### src/rtl/alu_pwr_pkg.sv
// Shared definitions for the ALU power-domain sequencer: state encodings,
// clamp-mode selectors and small elaboration-time helpers.
package alu_pwr_pkg;

  typedef logic [2:0] pwr_state_t;

  // Encodings are visible on pwr_state, so they are fixed values.
  localparam pwr_state_t StOn    = 3'd0;
  localparam pwr_state_t StDrain = 3'd1;
  localparam pwr_state_t StIso   = 3'd2;
  localparam pwr_state_t StOff   = 3'd3;
  localparam pwr_state_t StRamp  = 3'd4;
  localparam pwr_state_t StRst   = 3'd5;
  localparam pwr_state_t StUniso = 3'd6;

  localparam int unsigned CLAMP_CONST = 0;
  localparam int unsigned CLAMP_HOLD  = 1;

  // Bits needed to hold values 0..n-1, never less than one.
  function automatic int unsigned cnt_width(input int unsigned n);
    return (n > 1) ? $clog2(n) : 1;
  endfunction

  function automatic int unsigned max3(input int unsigned a, input int unsigned b,
                                       input int unsigned c);
    int unsigned m;
    m = (a > b) ? a : b;
    return (m > c) ? m : c;
  endfunction

  // Domain control levels for a state, packed as {alu_pwr_en, iso_en, alu_rst_n}.
  function automatic logic [2:0] state_ctrl(input pwr_state_t s);
    logic [2:0] c;
    case (s)
      StOn:    c = 3'b101;
      StDrain: c = 3'b101;
      StIso:   c = 3'b111;
      StOff:   c = 3'b010;
      StRamp:  c = 3'b110;
      StRst:   c = 3'b110;
      StUniso: c = 3'b111;
      default: c = 3'b110;
    endcase
    return c;
  endfunction

endpackage

### src/rtl/alu_pwr_ctrl_timer.sv
// Loadable down-counter with a zero flag; one instance serves every timed
// state of the power sequencer since only one is ever active at a time.
module pwr_timer #(
  parameter int unsigned W       = 2,
  parameter logic [W-1:0] RST_VAL = '0
) (
  input  logic         clk,
  input  logic         rst_n,
  input  logic         load,
  input  logic [W-1:0] load_val,
  output logic         zero
);

  logic [W-1:0] cnt_q;

  // Load on state entry, otherwise count down and park at zero.
  always_ff @(posedge clk) begin
    if (!rst_n) begin
      cnt_q <= RST_VAL;
    end else if (load) begin
      cnt_q <= load_val;
    end else if (cnt_q != '0) begin
      cnt_q <= cnt_q - 1'b1;
    end
  end

  assign zero = (cnt_q == '0);

endmodule

### src/rtl/alu_pwr_ctrl.sv
// ALU power-domain sequencer. Turns level power-down/up requests into the
// drain -> isolate -> power-off and ramp -> reset -> un-isolate sequences,
// and supplies the value downstream logic sees while the domain is isolated.
module alu_pwr_ctrl
  import alu_pwr_pkg::*;
#(
  parameter int unsigned  ISO_SETUP  = 2,
  parameter int unsigned  PWR_RAMP   = 4,
  parameter int unsigned  RST_HOLD   = 3,
  parameter int unsigned  DRAIN_MAX  = 8,
  parameter int unsigned  CLAMP_MODE = CLAMP_CONST,
  parameter logic [15:0]  CLAMP_VAL  = 16'h0000
) (
  input  logic        clk,
  input  logic        rst_n,
  input  logic        pwr_down_req,
  input  logic        pwr_up_req,
  input  logic        alu_busy,
  input  logic [15:0] alu_result,
  output logic        alu_pwr_en,
  output logic        iso_en,
  output logic        alu_rst_n,
  output logic [15:0] clamp_value,
  output logic [2:0]  pwr_state,
  output logic        down_done,
  output logic        up_done,
  output logic        drain_err
);

  localparam int unsigned TW = cnt_width(max3(ISO_SETUP, PWR_RAMP, RST_HOLD));
  localparam int unsigned DW = cnt_width(DRAIN_MAX);

  // Timer preloads are PARAM-1 so each timed state lasts exactly PARAM cycles.
  localparam logic [TW-1:0] ISO_LD  = TW'(ISO_SETUP - 1);
  localparam logic [TW-1:0] RAMP_LD = TW'(PWR_RAMP - 1);
  localparam logic [TW-1:0] RST_LD  = TW'(RST_HOLD - 1);
  localparam logic [DW-1:0] DRAIN_LAST = DW'(DRAIN_MAX - 1);

  localparam logic [2:0] RST_CTRL = state_ctrl(StRst);

  pwr_state_t    state_q, state_d;
  logic [DW-1:0] drain_cnt_q, drain_cnt_d;
  logic          tmr_load;
  logic [TW-1:0] tmr_val;
  logic          tmr_zero;
  logic          capture;
  logic          down_done_d, up_done_d, drain_err_d;
  logic [2:0]    ctrl_d;

  pwr_timer #(
    .W       (TW),
    .RST_VAL (RST_LD)
  ) u_timer (
    .clk      (clk),
    .rst_n    (rst_n),
    .load     (tmr_load),
    .load_val (tmr_val),
    .zero     (tmr_zero)
  );

  // Next-state, timer load and completion pulses.
  always_comb begin
    state_d     = state_q;
    drain_cnt_d = drain_cnt_q;
    tmr_load    = 1'b0;
    tmr_val     = ISO_LD;
    capture     = 1'b0;
    down_done_d = 1'b0;
    up_done_d   = 1'b0;
    drain_err_d = 1'b0;
    case (state_q)
      StOn: begin
        if (pwr_down_req) begin
          state_d     = StDrain;
          drain_cnt_d = '0;
        end
      end
      StDrain: begin
        if (!alu_busy) begin
          state_d  = StIso;
          tmr_load = 1'b1;
          tmr_val  = ISO_LD;
          capture  = 1'b1;
        end else if (drain_cnt_q == DRAIN_LAST) begin
          // ALU never went idle: abandon the power-down and stay powered.
          state_d     = StOn;
          drain_err_d = 1'b1;
        end else begin
          drain_cnt_d = drain_cnt_q + 1'b1;
        end
      end
      StIso: begin
        if (tmr_zero) begin
          state_d     = StOff;
          down_done_d = 1'b1;
        end
      end
      StOff: begin
        if (pwr_up_req) begin
          state_d  = StRamp;
          tmr_load = 1'b1;
          tmr_val  = RAMP_LD;
        end
      end
      StRamp: begin
        if (tmr_zero) begin
          state_d  = StRst;
          tmr_load = 1'b1;
          tmr_val  = RST_LD;
        end
      end
      StRst: begin
        if (tmr_zero) begin
          state_d = StUniso;
        end
      end
      StUniso: begin
        state_d   = StOn;
        up_done_d = 1'b1;
      end
      default: begin
        // Unused encoding: recover through the power-up reset hold.
        state_d  = StRst;
        tmr_load = 1'b1;
        tmr_val  = RST_LD;
      end
    endcase
  end

  assign ctrl_d = state_ctrl(state_d);

  // State, drain counter and registered outputs.
  always_ff @(posedge clk) begin
    if (!rst_n) begin
      state_q     <= StRst;
      drain_cnt_q <= '0;
      alu_pwr_en  <= RST_CTRL[2];
      iso_en      <= RST_CTRL[1];
      alu_rst_n   <= RST_CTRL[0];
      down_done   <= 1'b0;
      up_done     <= 1'b0;
      drain_err   <= 1'b0;
    end else begin
      state_q     <= state_d;
      drain_cnt_q <= drain_cnt_d;
      alu_pwr_en  <= ctrl_d[2];
      iso_en      <= ctrl_d[1];
      alu_rst_n   <= ctrl_d[0];
      down_done   <= down_done_d;
      up_done     <= up_done_d;
      drain_err   <= drain_err_d;
    end
  end

  // Clamp register: constant, or the last result seen as isolation begins.
  always_ff @(posedge clk) begin
    if (!rst_n) begin
      clamp_value <= CLAMP_VAL;
    end else if (capture && (CLAMP_MODE == CLAMP_HOLD)) begin
      clamp_value <= alu_result;
    end
  end

  assign pwr_state = state_q;

endmodule

### config.mk
export PLATFORM = ihp-sg13g2
export DESIGN_NAME = alu_pwr_ctrl
export DESIGN_NICKNAME = d
export VERILOG_FILES = /design/src/rtl/alu_pwr_pkg.sv /design/src/rtl/alu_pwr_ctrl_timer.sv /design/src/rtl/alu_pwr_ctrl.sv
export SDC_FILE = /design/constraint.sdc
export NUM_CORES = 1
export LEC_CHECK = 0
export BUFFER_PORTS_ARGS = -buffer_cell sg13g2_buf_2
export CORE_AREA = 25 25 88 91
export CTS_BUF_LIST = sg13g2_buf_4 sg13g2_buf_8 sg13g2_buf_16
export DETAILED_ROUTE_END_ITERATION = 10
export DIE_AREA = 0 0 113 116
export PLACE_DENSITY_LB_ADDON = 0.1
export SKIP_LAST_GASP = 1
export SYNTH_ARGS = -nofsm -noshare
export SYNTH_HDL_FRONTEND = slang
export SYNTH_SLANG_ARGS = --single-unit
### constraint.sdc
create_clock -name clk -period 1.5 [get_ports clk]
set_input_delay 0.15 -clock clk [delete_from_list [all_inputs] [get_ports clk]]
set_output_delay 0.15 -clock clk [all_outputs]
set_load 0.02 [all_outputs]
==> qor.txt, run 1 <==
status = completed
layout filler cell count = 264
latest clock arrival within the worst-skew pair = 0.17 ns
hold endpoint = drain_err$_SDFF_PN0_
antenna fix cells = 0
hold path start = alu_busy
critical path arrival = 1.31 ns
top cells by count, synth = buf_1, dfrbpq_1, inv_1, nand2_1, o21ai_1
Detail Placement HPWL = 2410 um
PwrDens = 536 mW/mm^2
xor and xnor fraction of the mapped netlist area = 0.983%
die span in y = 116 um
worst-path cell chain = buf_1, a221oi_1, o21ai_1, nand3_1, a221oi_1
total power = 0.912 mW
Final Hold Fails = 0
Synth top area share = 46.4%
row count = 17
cell taking the most area after synthesis = dfrbpq_1
most frequent CP cell = a221oi_1
crit path capture type = flop
1st-pass router iterations = 4
r2r setup slk = 0.22 ns
largest delay contributor family on the critical path = compound AO/OA/AOI/OAI gates
Final WS setup = 0.225 ns
largest net degree at the start of global routing = 8
Cells on Worst Hold Path = 3
Syn Inst Count = 100
initial antenna violation count = 0
R2R Path Start = pwr_state[2]$_SDFF_PN1_
sequential share of the synthesized area = 46.4%
DRC = 0
slowest stage cell, crit path = o21ai_1
worst hold path class = primary input to flop
Reg-to-Reg End = drain_cnt_q[2]$_SDFFE_PN0P_
Simple-Gate Fraction of Synth Area = 24.4%
H-tree depth = 1
final setup vio count = 0
Nets = 153
Setup CP Type = flop to flop
clock period minus worst slack = 1.28 ns
Peak Freq = 784 MHz
Startpoint Class = flop
Buffers on Ports = 13
Synth Flop Type = dfrbpq_1
Worst EP required = 1.53 ns
RSZ-0062 raised after global routing = no
final setup TNS = 0 ns
total clock sinks = 14
die width = 113 um
via count = 664
Placement Setup Slack = 0.232 ns
Final Util = 42.4%
hold_buf cts = 0
routed vias/inst = 5.11
die area = 0.0131 mm^2
tap cells = 0
number of synthesized register bits = 14
CTS Buf Count = 3
clock skew = 0.00218 ns
first-pass GRT wire length = 4280 um
1st-iter DRT viols = 33
LEAKAGE = 147 nW
Initial Utilization = 36.8%
Max clock buf depth = 2
count of cell types in the netlist = 23
post-synthesis compound-gate area fraction = 13.1%
DR WL/cell = 21.8 um
Peak supply drop = 2140 uV
max-fanout violation count = 0
Max-Cap Viols = 0
GPL Wtd Cong = 0.506
WL final = 2830 um
total track usage = 3.01%
io pins = 46
synthesized area = 0.00148 mm^2
largest family of logic cells by synthesized area = simple AND/OR/NAND/NOR gates
share of cells above drive strength 1 = 16.2%
clock slew at reported path FFs = 0.05 ns
post-CTS sizing = 0
period utilization = 85.0%
Root Driver = buf_4
Worst-Margin Slew = 0.279 ns
CTS tree = built
gr ovfl total = 0
Core ar. = 0.00401 mm^2
Slew headroom = 88.9%
Synth area leaders = dfrbpq_1, buf_1, a221oi_1, o21ai_1, nand2_1
slowest cell delay on critical path = 0.28 ns
Area Overhead vs Synth = 15.2%
vias in the first global route = 680
DP Area = 0.00166 mm^2
crit path buf inv count = 1
mux contribution to synthesized area = 0%
Antenna Nets Post-Route = 0
R2R depth = 5
Final Cell Area = 0.00170 mm^2
Mean Syn Cell Area = 14.8 um^2
top-count cell post-synth = buf_1
Slew Viols, Final = 0
CP max FO = 7
post-CTS setup buffers = 0
YS warnings = 1
## power breakdown
part / switching [mW] / total (mW) / internal, mW
registers: 0.0235 / 0.563 / 0.540
clock network: 0.0730 / 0.147 / 0.0738
logic: 0.125 / 0.202 / 0.0769
total: 0.222 / 0.912 / 0.690
## sequential cells by signal (all words and copies together) (netlist names)
| register | flops |
|---|---|
| drain_cnt_q | 3 |
| pwr_state | 3 |
| drain_err | 1 |
| down_done | 1 |
| iso_en | 1 |
| u_timer.cnt_q | 2 |
| alu_rst_n | 1 |
| up_done | 1 |
| alu_pwr_en | 1 |
## routing by layer
| layer | vias up | track usage (%) | routed length (um) |
|---|---|---|---|
| Metal4 | 0 | 0 | 82 |
| Metal2 | 280 | 7.03 | 1410 |
| Metal1 | 366 | - | - |
| Metal3 | 18 | 5.15 | 1340 |
| Metal5 | - | 0 | 0 |
## worst min-delay path, cell delays in order
cell	delay [ns]
buf_2	0.08
nand2_1	0.05
nor3_1	0.04
## worst max path at each step
| stage | from | to | slack, ns | depth (start not counted) |
|---|---|---|---|---|
| after floorplan | pwr_state[1]$_SDFF_PN0_ | drain_cnt_q[2]$_SDFFE_PN0P_ | 0.37 | 6 |
| after global placement | pwr_state[2]$_SDFF_PN1_ | drain_cnt_q[2]$_SDFFE_PN0P_ | 0.23 | 5 |
| after global routing | pwr_state[2]$_SDFF_PN1_ | drain_cnt_q[2]$_SDFFE_PN0P_ | 0.08 | 5 |
| after detailed placement | pwr_state[2]$_SDFF_PN1_ | drain_cnt_q[2]$_SDFFE_PN0P_ | 0.23 | 5 |
| final | pwr_state[2]$_SDFF_PN1_ | drain_cnt_q[2]$_SDFFE_PN0P_ | 0.22 | 5 |
| after CTS | pwr_state[2]$_SDFF_PN1_ | drain_cnt_q[2]$_SDFFE_PN0P_ | 0.21 | 5 |
## final cells by class
type / instances / area [um^2] / area share (%)
multi-input cells: 59 / 570 / 33.5
repair buffers: 17 / 147 / 8.64
flip-flops and latches: 14 / 686 / 40.3
tie cells: 30 / 218 / 12.8
clock buffers: 3 / 43.5 / 2.56
inverters: 7 / 38.1 / 2.24
## cell usage in the layout, fill, tap and decap left out
cell type,instances
nand2b_1,4
nor2_2,2
nand3_1,5
tielo,16
nor3_1,3
o21ai_1,7
or2_1,2
inv_1,7
buf_1,4
nor2b_1,2
a22oi_1,2
nor2_1,4
and2_1,4
xor2_1,1
tiehi,14
or2_2,2
nand2_1,7
dfrbpq_1,14
a21oi_1,4
nor2b_2,1
buf_2,13
nand4_1,4
buf_4,3
a221oi_1,5
## through the flow
step | std cells | hold slack [ns]
floorplan | 128 | 0.228
detailed placement | 127 | 0.315
CTS | 130 | 0.165
global route | 130 | 0.182
global placement | 127 | 0.309
finish | 130 | 0.174
## cell families after synthesis
kind of cell / after synthesis
simple gates: 40
xor+xnor: 1
other cells: 2
buf+inv: 25
flops: 14
compound gates: 18
No activity file was read; power rests on OpenSTA's default activity.
==> run 2: changes to the inputs <==
Settings changed: CELL_PAD_IN_SITES_DETAIL_PLACEMENT set to 0, CELL_PAD_IN_SITES_GLOBAL_PLACEMENT set to 2, CORE_AREA 25 25 88 91 to not set, CORE_MARGIN set to 24, CORE_UTILIZATION set to 27, DIE_AREA 0 0 113 116 to not set.
==> qor.txt, run 2 (synthesized netlist as in run 1, its figures left out) <==
Slew headroom = 88.7% (-0.18 points)
antenna fix cells = 0 (unchanged)
final setup vio count = 0 (unchanged)
crit path capture type = flop
Peak supply drop = 2300 uV (+7.4%)
Internal = 0.690 mW (about the same)
largest net degree at the start of global routing = 8 (unchanged)
hold endpoint = drain_err$_SDFF_PN0_
latest clock arrival within the worst-skew pair = 0.17 ns (about the same)
Startpoint Class = flop
Peak Freq = 795 MHz (+1.4%)
Core ar. = 0.00503 mm^2 (+25%)
CP max FO = 7 (unchanged)
die span in y = 122 um (+5.1%)
max-fanout violation count = 0 (unchanged)
WL final = 2940 um (+3.7%)
tap cells = 0 (unchanged)
hold_buf cts = 0 (unchanged)
clock slew at reported path FFs = 0.05 ns (about the same)
PwrDens = 538 mW/mm^2 (+0.31%)
switching part of the total = 24.6% (+0.24 points)
post-CTS setup buffers = 0 (unchanged)
1st-iter DRT viols = 43 (+30%)
Placement Setup Slack = 0.259 ns (+0.0271 ns)
vias in the first global route = 690 (+1.5%)
die area = 0.0149 mm^2 (+13%)
post-CTS sizing = 0 (unchanged)
gr ovfl total = 0 (unchanged)
Max clock buf depth = 2 (unchanged)
H-tree depth = 1 (unchanged)
Max-Cap Viols = 0 (unchanged)
area occupied by multi-input gates = 570 um^2 (unchanged)
Combinational Power Share = 22.4% (+0.2 points)
total power = 0.915 mW (+0.31%)
critical path arrival = 1.29 ns (-0.02 ns)
GPL Wtd Cong = 0.478 (-5.5%)
row count = 18 (+1)
hold path start = alu_busy
DR WL/cell = 22.6 um (+3.7%)
Slew Viols, Final = 0 (unchanged)
R2R Path Start = pwr_state[2]$_SDFF_PN1_
total clock sinks = 14 (unchanged)
Final Hold Fails = 0 (unchanged)
Clock power frac = 16.4% (+0.3 points)
DRC = 0 (unchanged)
clock period minus worst slack = 1.26 ns (-0.0176 ns)
share of cells above drive strength 1 = 16.2% (unchanged)
Detail Placement HPWL = 2480 um (+3.0%)
Buffers on Ports = 13 (unchanged)
Root Driver = buf_4
total track usage = 2.83% (-0.17 points)
Final Non-Filler Cells = 130 (unchanged)
io pins = 46 (unchanged)
R2R depth = 5 (unchanged)
period utilization = 83.8% (-1.2 points)
r2r setup slk = 0.24 ns (+0.02 ns)
most common cell after layout, fill and taps aside = tielo
Net Sw Power = 0.225 mW (+1.3%)
RSZ-0062 raised after global routing = no
Final WS setup = 0.242 ns (+0.0176 ns)
clock skew = 0.00208 ns (-0.000105 ns)
1st-pass router iterations = 4 (unchanged)
LEAKAGE = 210 nW (+42%)
status = completed
Cells on Worst Hold Path = 3 (unchanged)
die width = 122 um (+7.9%)
commonest cells after routing, fill and taps aside = tielo, dfrbpq_1, tiehi, buf_2
Hold WS = 0.178 ns (+0.00380 ns)
layout filler cell count = 356 (+35%)
Antenna Nets Post-Route = 0 (unchanged)
Nets = 153 (unchanged)
Area Overhead vs Synth = 15.2% (unchanged)
Setup CP Type = flop to flop
CTS Buf Count = 3 (unchanged)
Worst EP required = 1.53 ns (about the same)
dpl cells = 127 (unchanged)
via count = 660 (-0.60%)
first-pass GRT wire length = 4480 um (+4.7%)
Initial Utilization = 29.4% (-7.5 points)
CTS tree = built
Worst-Margin Slew = 0.284 ns (+0.00441 ns)
Reg-to-Reg End = drain_cnt_q[2]$_SDFFE_PN0P_
initial antenna violation count = 0 (unchanged)
routed vias/inst = 5.08 (-0.60%)
final setup TNS = 0 ns (unchanged)
Seq. cell area = 686 um^2 (unchanged)
worst hold path class = primary input to flop
part of the power in registers = 61.2% (-0.5 points)
==> run 2: worst max-delay path by stage <==
stage | from | to | depth (start not counted)
final | pwr_state[2]$_SDFF_PN1_ | drain_cnt_q[2]$_SDFFE_PN0P_ | 5
after global routing | pwr_state[2]$_SDFF_PN1_ | drain_cnt_q[2]$_SDFFE_PN0P_ | 5
after CTS | pwr_state[2]$_SDFF_PN1_ | drain_cnt_q[2]$_SDFFE_PN0P_ | 5
after detailed placement | pwr_state[2]$_SDFF_PN1_ | drain_cnt_q[2]$_SDFFE_PN0P_ | 5
after global placement | pwr_state[2]$_SDFF_PN1_ | drain_cnt_q[2]$_SDFFE_PN0P_ | 5
after floorplan | pwr_state[1]$_SDFF_PN0_ | drain_cnt_q[2]$_SDFFE_PN0P_ | 6
==> run 2: critical path: stages, from the launching register on <==
cell and delay, ns:
dfrbpq_1 0.25, buf_1 0.17, a221oi_1 0.14, o21ai_1 0.28, nand3_1 0.13, a221oi_1 0.14
==> run 2: layout make-up <==
class / count / area share [%]
sequential: 14 / 40.3
multi-input combinational: 59 / 33.5
tie: 30 / 12.8
timing repair buffer: 17 / 8.64
clock buffer: 3 / 2.56
inverter: 7 / 2.24
==> run 2: metrics by stage <==
stage / area, um^2 / utilization, %
2_1_floorplan: 1680 / -
3_3_place_gp: 1660 / 33.0
3_5_place_dp: 1660 / 33.0
4_1_cts: 1700 / 33.8
5_1_grt: 1700 / 33.8
6_report: 1700 / 33.8
==> run 2: routing by layer <==
layer	vias up	track usage, %	part of all wire (%)	wire (um)
Metal4	0	0	1.6	47
Metal5	-	0	0	0
Metal2	279	6.50	47	1390
Metal3	10	4.99	51	1490
Metal1	371	-	-	-
==> run 2: power groups by stage <==
| stage | sequential, mW | combinational, mW | clock, mW |
|---|---|---|---|
| after floorplan | 0.580 | 0.157 | 0 |
| after global placement | 0.567 | 0.207 | 0 |
| after detailed placement | 0.567 | 0.204 | 0 |
| after CTS | 0.560 | 0.206 | 0.161 |
| after global routing | 0.563 | 0.231 | 0.171 |
| final | 0.560 | 0.205 | 0.151 |
==> run 3: changes to the inputs <==
Settings changed: ABC_AREA set to 1.
Clock period 1.5 ns to 1.26 ns, I/O delays scaled along.
==> qor.txt, run 3 <==
io pins = 46 (unchanged)
latest clock arrival within the worst-skew pair = 0.18 ns (about the same)
routed vias/inst = 4.71 (-7.3%)
Antenna Nets Post-Route = 0 (unchanged)
DRC = 0 (unchanged)
Syn Inst Count = 120 (+20%)
part of the power in registers = 53.3% (-7.9 points)
largest delay contributor family on the critical path = simple AND/OR/NAND/NOR gates
Root Driver = buf_4
Metal3 wire len = 1590 um (+6.3%)
Slew headroom = 90.0% (+1.3 points)
Synth Flop Type = dfrbpq_1
LEAKAGE = 233 nW (+11%)
worst hold path class = primary input to flop
worst-path cell chain = buf_1, nor3_2, nor2_2, nand3_1, nor3_2, nor2_1, nor2_2
number of synthesized register bits = 14 (unchanged)
vias in the first global route = 744 (+7.8%)
status = completed
sequential share of the synthesized area = 42.3% (-4.2 points)
critical path arrival = 1.19 ns (-0.10 ns)
dpl cells = 147 (+16%)
Synth area leaders = dfrbpq_1, nand2_1, buf_1, nand3_1, nor2_1
Startpoint Class = flop
Net Sw Power = 0.429 mW (+91%)
period utilization = 88.8% (+4.9 points)
initial antenna violation count = 0 (unchanged)
antenna fix cells = 0 (unchanged)
die area = 0.0158 mm^2 (+5.9%)
final setup TNS = 0 ns (unchanged)
Metal2 Wirelength = 1610 um (+15%)
CP endpoint = drain_cnt_q[1]$_SDFFE_PN0P_
Setup CP Type = flop to flop
row count = 19 (+1)
clock slew at reported path FFs = 0.06 ns (about the same)
Internal = 0.932 mW (+35%)
PwrDens = 736 mW/mm^2 (+37%)
top cells by count, synth = nand2_1, buf_1, dfrbpq_1
top-count cell post-synth = nand2_1
Mean Syn Cell Area = 13.5 um^2 (-8.5%)
hold path start = alu_busy
total track usage = 2.94% (+0.11 points)
YS warnings = 1 (unchanged)
critical path depth = 7 (+2)
slowest cell delay on critical path = 0.34 ns (+0.06 ns)
Peak supply drop = 4230 uV (+84%)
CTS tree = built
Core ar. = 0.00555 mm^2 (+10%)
clock skew = 0.00772 ns (+0.00564 ns)
tap cells = 0 (unchanged)
Nets = 173 (+13%)
Metal4 wire length = 0 um (-100%)
1st-pass router iterations = 4 (unchanged)
Slew Viols, Final = 0 (unchanged)
CTS Buf Count = 3 (unchanged)
CP max FO = 8 (+1)
Peak Freq = 894 MHz (+12%)
total clock sinks = 14 (unchanged)
Clock power frac = 13.7% (-2.7 points)
DR WL/cell = 21.3 um (-5.7%)
Final Hold Fails = 0 (unchanged)
slowest stage cell, crit path = dfrbpq_1
crit path buf inv count = 1 (unchanged)
Area Overhead vs Synth = 14.0%
WL final = 3190 um (+8.8%)
Critical Path Start = pwr_state[2]$_SDFF_PN1_
Buffers on Ports = 13 (unchanged)
Synth top area share = 42.3% (-4.2 points)
Detail Placement HPWL = 2660 um (+7.1%)
die width = 126 um (+2.9%)
Worst EP required = 1.33 ns (-0.20 ns)
Worst-Margin Slew = 0.251 ns (-0.0330 ns)
GPL Wtd Cong = 0.512 (+7.0%)
R2R depth = 7 (+2)
R2R Path Start = pwr_state[2]$_SDFF_PN1_
hold_buf cts = 0 (unchanged)
Max-Cap Viols = 0 (unchanged)
switching part of the total = 31.5% (+7.0 points)
clock period minus worst slack = 1.12 ns (-0.139 ns)
Reg-to-Reg End = drain_cnt_q[1]$_SDFFE_PN0P_
Final Non-Filler Cells = 150 (+15%)
synthesized area = 0.00162 mm^2 (+9.8%)
1st-iter DRT viols = 31 (-28%)
share of cells above drive strength 1 = 24.0% (+7.8 points)
cell taking the most area after synthesis = dfrbpq_1
Initial Utilization = 29.2% (-0.14 points)
post-CTS setup buffers = 0 (unchanged)
H-tree depth = 1 (unchanged)
most common cell after layout, fill and taps aside = nand2_1
gr ovfl total = 0 (unchanged)
final setup vio count = 0 (unchanged)
max-fanout violation count = 0 (unchanged)
via count = 706 (+7.0%)
commonest cells after routing, fill and taps aside = nand2_1, tielo, dfrbpq_1, tiehi, buf_2
first-pass GRT wire length = 5000 um (+12%)
r2r setup slk = 0.14 ns (-0.10 ns)
largest net degree at the start of global routing = 9 (+1)
post-CTS sizing = 0 (unchanged)
crit path capture type = flop
count of cell types in the netlist = 22 (-4.3%)
Combinational Power Share = 33.0% (+11 points)
Max clock buf depth = 2 (unchanged)
RSZ-0062 raised after global routing = no
die span in y = 126 um (+2.9%)
[run 3: worst min-delay path, delay by kind of cell]
| kind | cells | cell delay [ns] |
|---|---|---|
| buffers and inverters | 1 | 0.08 |
| AND/OR/NAND/NOR | 2 | 0.08 |
[run 3: layer usage]
| metal | track usage, % | part of all wire, % | up-vias |
|---|---|---|---|
| Metal2 | 6.62 | 50 | 303 |
| Metal1 | - | - | 403 |
| Metal4 | 0 | 0 | 0 |
| Metal5 | 0 | 0 | - |
| Metal3 | 5.27 | 50 | 0 |
[run 3: area by class of cell]
type / instances / area [um^2]
fillers: 392 / 3700
flip-flops and latches: 14 / 686
multi-input cells: 74 / 671
tie cells: 30 / 218
repair buffers: 16 / 142
inverters: 13 / 88.9
clock buffers: 3 / 43.5
[run 3: logic make-up (layout without fill, tap and decap cells)]
family / Yosys count / count (layout) / synth area share, %
AOI/OAI and AO/OA: 4 / 4 / 2.57
buffers and inverters: 30 / 32 / 15.4
DFF: 14 / 14 / 42.3
other: 2 / 30 / 0.895
and+or+nand+nor: 70 / 70 / 38.8
[run 3: through the flow]
stage / util [%] / hold slack [ns] / power (mW) / setup slack, ns / cell area, um^2
2_1_floorplan: - / 0.195 / 1.08 / 0.280 / 1830
3_3_place_gp: 32.5 / 0.290 / 1.19 / 0.139 / 1810
3_5_place_dp: 32.5 / 0.288 / 1.19 / 0.135 / 1810
4_1_cts: 33.3 / 0.125 / 1.37 / 0.129 / 1850
5_1_grt: 33.3 / 0.135 / 1.46 / 0.0314 / 1850
6_report: 33.3 / 0.129 / 1.36 / 0.141 / 1850
[run 3: worst min path at each step]
stage / end / slack, ns / depth (start not counted)
2_1_floorplan: pwr_state[0]$_SDFF_PN1_ / 0.19 / 1
3_3_place_gp: drain_cnt_q[2]$_SDFFE_PN0P_ / 0.29 / 2
3_5_place_dp: drain_cnt_q[2]$_SDFFE_PN0P_ / 0.29 / 2
4_1_cts: drain_err$_SDFF_PN0_ / 0.13 / 3
5_1_grt: drain_err$_SDFF_PN0_ / 0.13 / 3
6_report: drain_err$_SDFF_PN0_ / 0.13 / 3
[run 3: power by group through the flow]
stage / clock network (mW) / registers, mW / logic, mW
detailed placement: 0 / 0.736 / 0.451
global placement: 0 / 0.736 / 0.450
global route: 0.210 / 0.732 / 0.521
finish: 0.187 / 0.726 / 0.449
floorplan: 0 / 0.769 / 0.312
CTS: 0.194 / 0.727 / 0.453
